`config.mk`:
```
export PLATFORM = ihp-sg13g2
export DESIGN_NAME = epp_host_master
export DESIGN_NICKNAME = d
export VERILOG_FILES = /design/src/rtl/epp_pkg.sv /design/src/rtl/epp_sync.sv /design/src/rtl/epp_host_master.sv
export SDC_FILE = /design/constraint.sdc
export NUM_CORES = 1
export LEC_CHECK = 0
export BUFFER_PORTS_ARGS = -buffer_cell sg13g2_buf_1
export CAP_MARGIN = 10
export CORE_AREA = 20 20 108 111
export CTS_CLUSTER_DIAMETER = 30
export DETAILED_ROUTE_END_ITERATION = 16
export DIE_AREA = 0 0 128 131
export PLACE_DENSITY = 0.8
export SKIP_CTS_REPAIR_TIMING = 1
export SLEW_MARGIN = 15
export SYNTH_ARGS = -nofsm -noshare
export SYNTH_HDL_FRONTEND = slang
export SYNTH_SLANG_ARGS = --single-unit
export TNS_END_PERCENT = 20
```
`constraint.sdc`:
```
create_clock -name clk -period 1.81 [get_ports clk]
set_input_delay 0.362 -clock clk [delete_from_list [all_inputs] [get_ports clk]]
set_output_delay 0.362 -clock clk [all_outputs]
set_load 0.02 [all_outputs]
```
`src/rtl/epp_pkg.sv`:
```
// Shared encodings and default timing for the DEPP host-side master.
package epp_pkg;

    localparam logic [1:0] EPP_OP_AW = 2'b00;
    localparam logic [1:0] EPP_OP_DW = 2'b01;
    localparam logic [1:0] EPP_OP_DR = 2'b10;
    localparam logic [1:0] EPP_OP_AR = 2'b11;

    localparam logic [2:0] ST_IDLE    = 3'd0;
    localparam logic [2:0] ST_SETUP   = 3'd1;
    localparam logic [2:0] ST_STROBE  = 3'd2;
    localparam logic [2:0] ST_RELEASE = 3'd3;
    localparam logic [2:0] ST_DONE    = 3'd4;

    localparam int EPP_SYNC_STAGES = 2;
    localparam int EPP_SETUP_CYC   = 2;
    localparam int EPP_TIMEOUT_CYC = 1024;

    // Address cycles are the two ops whose bits agree (AW=00, AR=11).
    function automatic logic is_addr_op(input logic [1:0] op);
        return op[0] == op[1];
    endfunction

endpackage

```
`src/rtl/epp_sync.sv`:
```
// Multi-flop synchroniser for a single asynchronous level, cleared to 0 on reset.
module epp_sync #(
    parameter int STAGES = 2
) (
    input  logic clk,
    input  logic rst_n,
    input  logic d,
    output logic q
);

    logic [STAGES-1:0] chain;

    always_ff @(posedge clk or negedge rst_n) begin
        if (!rst_n) begin
            chain <= '0;
        end else begin
            chain <= {chain[STAGES-2:0], d};
        end
    end

    assign q = chain[STAGES-1];

endmodule

```
`src/rtl/epp_host_master.sv`:
```
// DEPP initiator: turns one byte command into one complete strobe/wait bus cycle
// and reports read data or an abort through a single-cycle response pulse.
module epp_host_master
    import epp_pkg::*;
#(
    parameter int SYNC_STAGES = EPP_SYNC_STAGES,
    parameter int SETUP_CYC   = EPP_SETUP_CYC,
    parameter int TIMEOUT_CYC = EPP_TIMEOUT_CYC
) (
    input  logic       clk,
    input  logic       rst_n,
    // Command: a transfer happens on a rising edge where cmd_valid & cmd_ready;
    // cmd_op/cmd_wdata are sampled only then, cmd_valid may stay high while busy.
    input  logic       cmd_valid,
    output logic       cmd_ready,
    input  logic [1:0] cmd_op,
    input  logic [7:0] cmd_wdata,
    output logic       rsp_valid,
    output logic [7:0] rsp_rdata,
    output logic       rsp_timeout,
    output logic       epp_astrb,
    output logic       epp_dstrb,
    output logic       epp_rnw,
    output logic [7:0] epp_dout,
    output logic       epp_oe,
    input  logic [7:0] epp_din,
    input  logic       epp_wait,
    output logic [2:0] fsm_state
);

    // One counter serves both the setup delay and the wait-edge timeout.
    localparam int CNT_TOP = (TIMEOUT_CYC > SETUP_CYC) ? TIMEOUT_CYC : SETUP_CYC;
    localparam int CW      = $clog2(CNT_TOP + 1);

    localparam logic [CW-1:0] SETUP_LAST = CW'(SETUP_CYC - 1);
    localparam logic [CW-1:0] TO_LAST    = CW'(TIMEOUT_CYC - 1);
    localparam logic [CW-1:0] MIN_LAST   = CW'(SYNC_STAGES);

    logic [2:0]    state;
    logic [CW-1:0] cnt;
    logic [1:0]    op_q;
    logic [7:0]    rdata_q;
    logic          to_q;
    logic          ready_en;
    logic          wait_s;

    epp_sync #(
        .STAGES (SYNC_STAGES)
    ) u_wait_sync (
        .clk   (clk),
        .rst_n (rst_n),
        .d     (epp_wait),
        .q     (wait_s)
    );

    // ready_en keeps cmd_ready low until the first clock after reset release.
    assign cmd_ready = ready_en && (state == ST_IDLE);
    assign fsm_state = state;

    always_ff @(posedge clk or negedge rst_n) begin
        if (!rst_n) begin
            state       <= ST_IDLE;
            cnt         <= '0;
            op_q        <= EPP_OP_AW;
            rdata_q     <= '0;
            to_q        <= 1'b0;
            ready_en    <= 1'b0;
            rsp_valid   <= 1'b0;
            rsp_rdata   <= '0;
            rsp_timeout <= 1'b0;
            epp_astrb   <= 1'b1;
            epp_dstrb   <= 1'b1;
            epp_rnw     <= 1'b1;
            epp_oe      <= 1'b0;
            epp_dout    <= '0;
        end else begin
            ready_en  <= 1'b1;
            rsp_valid <= 1'b0;
            case (state)
                ST_IDLE: begin
                    if (cmd_valid && cmd_ready) begin
                        op_q     <= cmd_op;
                        epp_rnw  <= cmd_op[1];
                        epp_oe   <= ~cmd_op[1];
                        epp_dout <= cmd_wdata;
                        rdata_q  <= '0;
                        to_q     <= 1'b0;
                        cnt      <= '0;
                        state    <= ST_SETUP;
                    end
                end
                ST_SETUP: begin
                    if (cnt == SETUP_LAST) begin
                        cnt   <= '0;
                        state <= ST_STROBE;
                        if (is_addr_op(op_q)) begin
                            epp_astrb <= 1'b0;
                        end else begin
                            epp_dstrb <= 1'b0;
                        end
                    end else begin
                        cnt <= cnt + CW'(1);
                    end
                end
                // Holding off until MIN_LAST guarantees the target sees the strobe
                // low for at least SYNC_STAGES+1 clocks, even with wait stuck high.
                ST_STROBE: begin
                    if (wait_s && (cnt >= MIN_LAST)) begin
                        if (op_q[1]) begin
                            rdata_q <= epp_din;
                        end
                        epp_astrb <= 1'b1;
                        epp_dstrb <= 1'b1;
                        cnt       <= '0;
                        state     <= ST_RELEASE;
                    end else if (cnt == TO_LAST) begin
                        epp_astrb <= 1'b1;
                        epp_dstrb <= 1'b1;
                        to_q      <= 1'b1;
                        cnt       <= '0;
                        state     <= ST_RELEASE;
                    end else begin
                        cnt <= cnt + CW'(1);
                    end
                end
                ST_RELEASE: begin
                    if (!wait_s) begin
                        cnt         <= '0;
                        state       <= ST_DONE;
                        rsp_valid   <= 1'b1;
                        rsp_timeout <= to_q;
                        rsp_rdata   <= to_q ? 8'h00 : rdata_q;
                    end else if (cnt == TO_LAST) begin
                        to_q        <= 1'b1;
                        cnt         <= '0;
                        state       <= ST_DONE;
                        rsp_valid   <= 1'b1;
                        rsp_timeout <= 1'b1;
                        rsp_rdata   <= 8'h00;
                    end else begin
                        cnt <= cnt + CW'(1);
                    end
                end
                ST_DONE: begin
                    epp_oe  <= 1'b0;
                    epp_rnw <= 1'b1;
                    cnt     <= '0;
                    state   <= ST_IDLE;
                end
                default: begin
                    cnt   <= '0;
                    state <= ST_IDLE;
                end
            endcase
        end
    end

endmodule
```
==> results of run 1 <==
report_power, final:
part / switching [mW] / total, mW / internal, mW
combinational: 0.495 / 0.882 / 0.387
sequential: 0.139 / 2.10 / 1.96
clock: 0.230 / 0.423 / 0.193
total: 0.864 / 3.40 / 2.54
final cells by class:
cell class	instances	area [um^2]	area share (%)
repair buffers	62	450	9.70
inverters	17	92.5	1.99
clock buffers	9	131	2.82
clock inverters	6	32.7	0.704
flip-flops and latches	50	2450	52.8
tie cells	1	7.26	0.156
multi-input cells	132	1480	31.8
state kept, by name, summed over array words and instances, names as in the netlist, 2 cells and up:
signal             flops
op_q                   2
cnt                   11
rdata_q                8
fsm_state              3
u_wait_sync.chain      2
epp_dout               8
rsp_rdata              8
routing by layer:
metal   track usage, %  wire [um]  vias to the layer above  share of wire, %
Metal1               -          -                      879                 -
Metal2            15.5       3620                      684                54
Metal3            8.77       2930                       24                44
Metal4               0        169                        2               2.5
Metal5               0          5                        -             0.074
kinds of logic after synthesis:
family	synth area share, %
flip-flops	59.5
buffers and inverters	4.45
multiplexers	8.37
other	0.176
AND/OR/NAND/NOR	16.7
AO/OA/AOI/OAI	7.62
XOR/XNOR	3.17
critical path: stages, from the launching register on:
cell and delay [ps]:
dfrbpq_1 240, buf_1 140, nor3_2 170, and2_1 130
buf_1 120
cells in the final DEF, fill, tap and decap left out, types with 3 or more instances in the layout:
cell type and instances:
nand2_1 11, nor2b_1 3, buf_4 9, or2_1 4
dfrbpq_1 50, nor2_1 14, o21ai_1 8, a21oi_1 14
nand3_1 9, mux2_1 19, xor2_1 6, and2_1 13
xnor2_1 3, a22oi_1 8, inv_1 23, nor4_2 3
buf_1 62
path summary, 6_finish.rpt:
check                                                from  depth (start not counted)  slack (ps)                        endpoint
max                              fsm_state[0]$_DFFE_PN0P_                          4         420                       cmd_ready
min                        u_wait_sync.chain[0]$_DFF_PN0_                          0         200  u_wait_sync.chain[1]$_DFF_PN0_
max reg2reg                            cnt[5]$_DFFE_PN0P_                          5         450          rdata_q[3]$_DFFE_PN0P_
min reg2reg                u_wait_sync.chain[0]$_DFF_PN0_                          0         200  u_wait_sync.chain[1]$_DFF_PN0_
max in group asynchronous                           rst_n                          2        1060              cnt[4]$_DFFE_PN0P_
min in group asynchronous                           rst_n                          1         460        rsp_rdata[1]$_DFFE_PN0P_
==> metrics.md, run 1 <==
| Metric | Value |
|---|---|
| GP Congestion | 0.533 |
| Layout cell share with drive strength beyond 1 | 5.78% |
| RSZ-0062 raised after global routing | false |
| Num rows | 23 |
| Fin cells | 277 |
| Main area contributors after synthesis | dfrbpq_1, mux2_1, a21oi_1 |
| Hold Vio Cnt, Final | 0 |
| Hold_ws | 199 ps |
| Pins over their fanout limit | 0 |
| Hpwl dp | 5200 um |
| FF+latch count, synth | 50 |
| Number of synthesis warnings | 1 |
| Cell total after placement | 262 |
| # DRC | 0 |
| Tapcell count | 0 |
| Setup Skew | 4.92 ps |
| Final nets | 295 |
| Die height | 131 um |
| Largest net degree at the start of global routing | 9 |
| Ys flop type | dfrbpq_1 |
| Placed cell areas | 4480 um^2 |
| Top Ports | 48 |
| Minimum clock period | 1390 ps |
| Register area share after synthesis | 59.5% |
| Starting Density | 53.9% |
| Final Cycle Share | 76.8% |
| Filler Cells Inserted | 404 |
| WL final | 6720 um |
| Worst-margin pin slew | 253 ps |
| Worst vdd ir | 0.00576 V |
| Worst skew pair latency | 230 ps |
| Arrival time worst endpoint | 1030 ps |
| Status | finished, final reports clean |
| Final core utilization | 60.8% |
| Die W | 128 um |
| First-pass GRT wire length | 10800 um |
| Number of diodes | 0 |
| Area growth from synthesis to layout | 12.7% |
| Root Buffer | buf_4 |
| Relative slew margins | 89.9% |
| Area leader, netlist | dfrbpq_1 |
| Mapped Area | 4120 um^2 |
| Crit start category | register |
| GRT Total Usage | 5.88% |
| Total number of vias | 1589 |
| Design Power | 3.40 mW |
| Final antenna-violating net count | 0 |
| Leak Pwr | 209 nW |
| Required time worst endpoint | 1450 ps |
| Pre-antenna DRT Iters | 4 |
| Top-count cell post-synth | dfrbpq_1 |
| TritonCTS Sinks | 50 |
| Post-synth cell types | 30 |
| Clock transition at path regs | 40 ps |
| Critical path class | register to output port |
| Final slew viol count | 0 |
| Achievable frequency | 719 MHz |
| Post-synth top cells | dfrbpq_1, mux2_1, inv_1, a21oi_1, nor2_1 |
| Via/cell ratio | 5.74 |
| Clock Path Buffers | 2 |
| Total grt overflow | 0 |
| Port Buf Inserts | 47 |
| Syn Inst Count | 207 |
| Core ar. | 7640 um^2 |
| Top-area cell type share of the netlist area | 59.5% |
| DIE AREA | 16800 um^2 |
| H-tree depth | 3 |
| Number of global-route vias before repair | 1695 |
| Post-Layout Inst Area | 4640 um^2 |
| CTS tree | done |
| Drt wl/cell | 24.2 um |
| Initial DRC count | 97 |
| Post-synth net total | 229 |
| Synth Area per Inst | 19.9 um^2 |
| Hold WC Path Type | register to register |
| Power Density | 733 nW/um^2 |
| Largest fanout on the critical path | 8 |
| # setup viols final | 0 |
| Total CTS buffers | 9 |
| Number of antenna violations at the first check in global routing | 0 |
| Maxcap violations | 0 |
| Final WS setup | 420 ps |
| Crit. End Element | output port |
| Worst slack at placement | 432 ps |
| Setup tns final | 0 ps |
Note: power is estimated with default switching activity, not from simulation.
==> run 2, diff against run 1 <==
==> constraint.sdc (replaced) <==
create_clock -name clk -period 1.28 [get_ports clk]
set_input_delay 0.256 -clock clk [delete_from_list [all_inputs] [get_ports clk]]
set_output_delay 0.256 -clock clk [all_outputs]
set_load 0.02 [all_outputs]
==> run 2 against run 1 <==
First-iteration DRC count decreased by 36%; non-clock buffer count rose by 13; register-to-register slack lost 370 ps; clock power up 42%; via count increased by 3.6%; global-route usage is essentially flat; core utilization up 2.0 points; sequential share of layout area shrank 1.5 points; cell count is 4.7% higher; total power grew 44%; cell area grew 3.3%; critical path type is now register to register; largest power group unchanged.
==> metrics.md, run 2 (synthesis results as in run 1) <==
| Metric | Value |
|---|---|
| Status | finished, final reports clean |
| Final slew viol count | 0 |
| Internal | 3.67 mW |
| Number of antenna violations at the first check in global routing | 0 |
| Largest Register | cnt |
| Clock power frac | 12.3% |
| Switching power | 1.24 mW |
| Hold Vio Cnt, Final | 0 |
| Arrival time worst endpoint | 1310 ps |
| GRT Total Usage | 5.87% |
| Area growth from synthesis to layout | 16.4% |
| Number of diodes | 0 |
| Worst vdd ir | 0.00903 V |
| Die W | 128 um |
| Largest net degree at the start of global routing | 9 |
| Leak Pwr | 205 nW |
| Commonest non-fill, non-tap cells in the layout | buf_1, dfrbpq_1, inv_1 |
| # DRC | 0 |
| Clock transition at path regs | 50 ps |
| Critical path class | register to register |
| Drt wl/cell | 23.6 um |
| Die height | 131 um |
| GP Congestion | 0.541 |
| Final Cycle Share | 93.7% |
| Filler Cells Inserted | 370 |
| RSZ-0062 raised after global routing | true |
| Root Buffer | buf_4 |
| Slowest-stage cell, CP | dfrbpq_1 |
| Total CTS buffers | 9 |
| CTS tree | done |
| Num rows | 23 |
| WL final | 6830 um |
| Required time worst endpoint | 1390 ps |
| Top Ports | 48 |
| Total number of vias | 1646 |
| Worst-margin pin slew | 208 ps |
| Clock Path Buffers | 2 |
| Core ar. | 7640 um^2 |
| RR Startpoint | cnt[7]$_DFFE_PN0P_ |
| Final antenna-violating net count | 0 |
| Crit start category | register |
| Reg2reg setup slack | 80 ps |
| Initial DRC count | 62 |
| Via/cell ratio | 5.68 |
| Pre-antenna DRT Iters | 4 |
| Number of global-route vias before repair | 1727 |
| Worst Hold Path Cells | 1 |
| # setup viols final | 0 |
| Hpwl dp | 5370 um |
| Flop pwr share | 60.3% |
| Largest register FFs | 11 |
| R2R cell count | 6 |
| FF+latch area | 2460 um^2 |
| Total grt overflow | 0 |
| Achievable frequency | 834 MHz |
| DIE AREA | 16800 um^2 |
| Port Buf Inserts | 47 |
| Placed cell areas | 4600 um^2 |
| Power Density | 1020 nW/um^2 |
| Leading cell type in the layout, fill and taps excluded | buf_1 |
| Starting Density | 53.9% |
| Multi-input gate area | 1480 um^2 |
| Layout cell share with drive strength beyond 1 | 10.3% |
| CP cell instances | nand3_1 > or4_1 > buf_1 > a21oi_1 > nand2b_1 > mux2_1 |
| Final nets | 308 |
| Design Power | 4.91 mW |
| Crit-path max cell delay | 240 ps |
| Minimum clock period | 1200 ps |
| Relative slew margins | 91.7% |
| H-tree depth | 3 |
| Tapcell count | 0 |
| Post-Layout Inst Area | 4790 um^2 |
| First-pass GRT wire length | 10800 um |
| Gate power share | 27.5% |
| Hold WC Path Type | input port to register |
| Maxcap violations | 0 |
| Worst skew pair latency | 230 ps |
| Worst Hold Launch | epp_wait |
| Crit. End Element | register |
| Pins over their fanout limit | 0 |
| Reg2reg end | fsm_state[0]$_DFFE_PN0P_ |
| Sw Ratio | 25.3% |
| Setup Skew | 6.47 ps |
| Hold Path Sink | u_wait_sync.chain[0]$_DFF_PN0_ |
| TritonCTS Sinks | 50 |
| Largest fanout on the critical path | 5 |
## run 2: cell count changes in the layout (fill, tap and decap cells not counted), sizes merged
cell,previous run,this run
buf,71,84
## run 2: how the worst max path moves through the flow
stage                                        start                        to  slack (ps)  cells past startpoint
final                           cnt[7]$_DFFE_PN0P_  fsm_state[0]$_DFFE_PN0P_          80                      6
after global routing            cnt[7]$_DFFE_PN0P_  fsm_state[0]$_DFFE_PN0P_         -10                      6
after CTS                 fsm_state[0]$_DFFE_PN0P_                 cmd_ready          50                      4
after detailed placement                 cmd_valid        cnt[4]$_DFFE_PN0P_          70                      7
after global placement    fsm_state[1]$_DFFE_PN0P_    rdata_q[1]$_DFFE_PN0P_         100                      6
after floorplan           fsm_state[2]$_DFFE_PN0P_    rdata_q[0]$_DFFE_PN0P_         150                      7
## run 2: worst max-delay path: cells and delay by family, from the launching register on
family,cells,cell delay [ps]
AO/OA/AOI/OAI,1,120
flip-flops,1,240
AND/OR/NAND/NOR,3,460
buffers and inverters,1,130
multiplexers,1,140
## run 2: power by group through the flow
stage               logic (mW)  clock network [mW]  registers (mW)
floorplan                0.794                   0            3.08
global placement          1.29                   0            2.98
detailed placement        1.33                   0            2.99
CTS                       1.33               0.621            2.96
global route              1.49               0.681            3.00
finish                    1.35               0.602            2.96
## run 2: through the flow
stage	setup WS (ps)	std cells	TNS (ps)	hold slack (ps)	utilization, %
3_5_place_dp	71.3	272	0	191	60.2
3_3_place_gp	96.2	272	0	188	60.2
6_report	80.8	290	0	105	62.8
2_1_floorplan	150	207	0	184	-
4_1_cts	47.5	287	0	96.3	62.3
5_1_grt	-10.9	290	-15.9	78.3	62.8
## run 2: final cells by class
cell class | instances | share of cell area (%)
Clock buffer | 9 | 2.73
Clock inverter | 6 | 0.681
Inverter | 17 | 1.93
Multi-Input combinational cell | 132 | 30.8
Sequential cell | 50 | 51.2
Tie cell | 1 | 0.151
Timing Repair Buffer | 75 | 12.4
## run 2: routing by layer
layer	wire length [um]	part of all wire (%)	track usage (%)
Metal5	0	0	0
Metal4	85	1.2	0
Metal3	3010	44	9.40
Metal2	3730	55	14.6
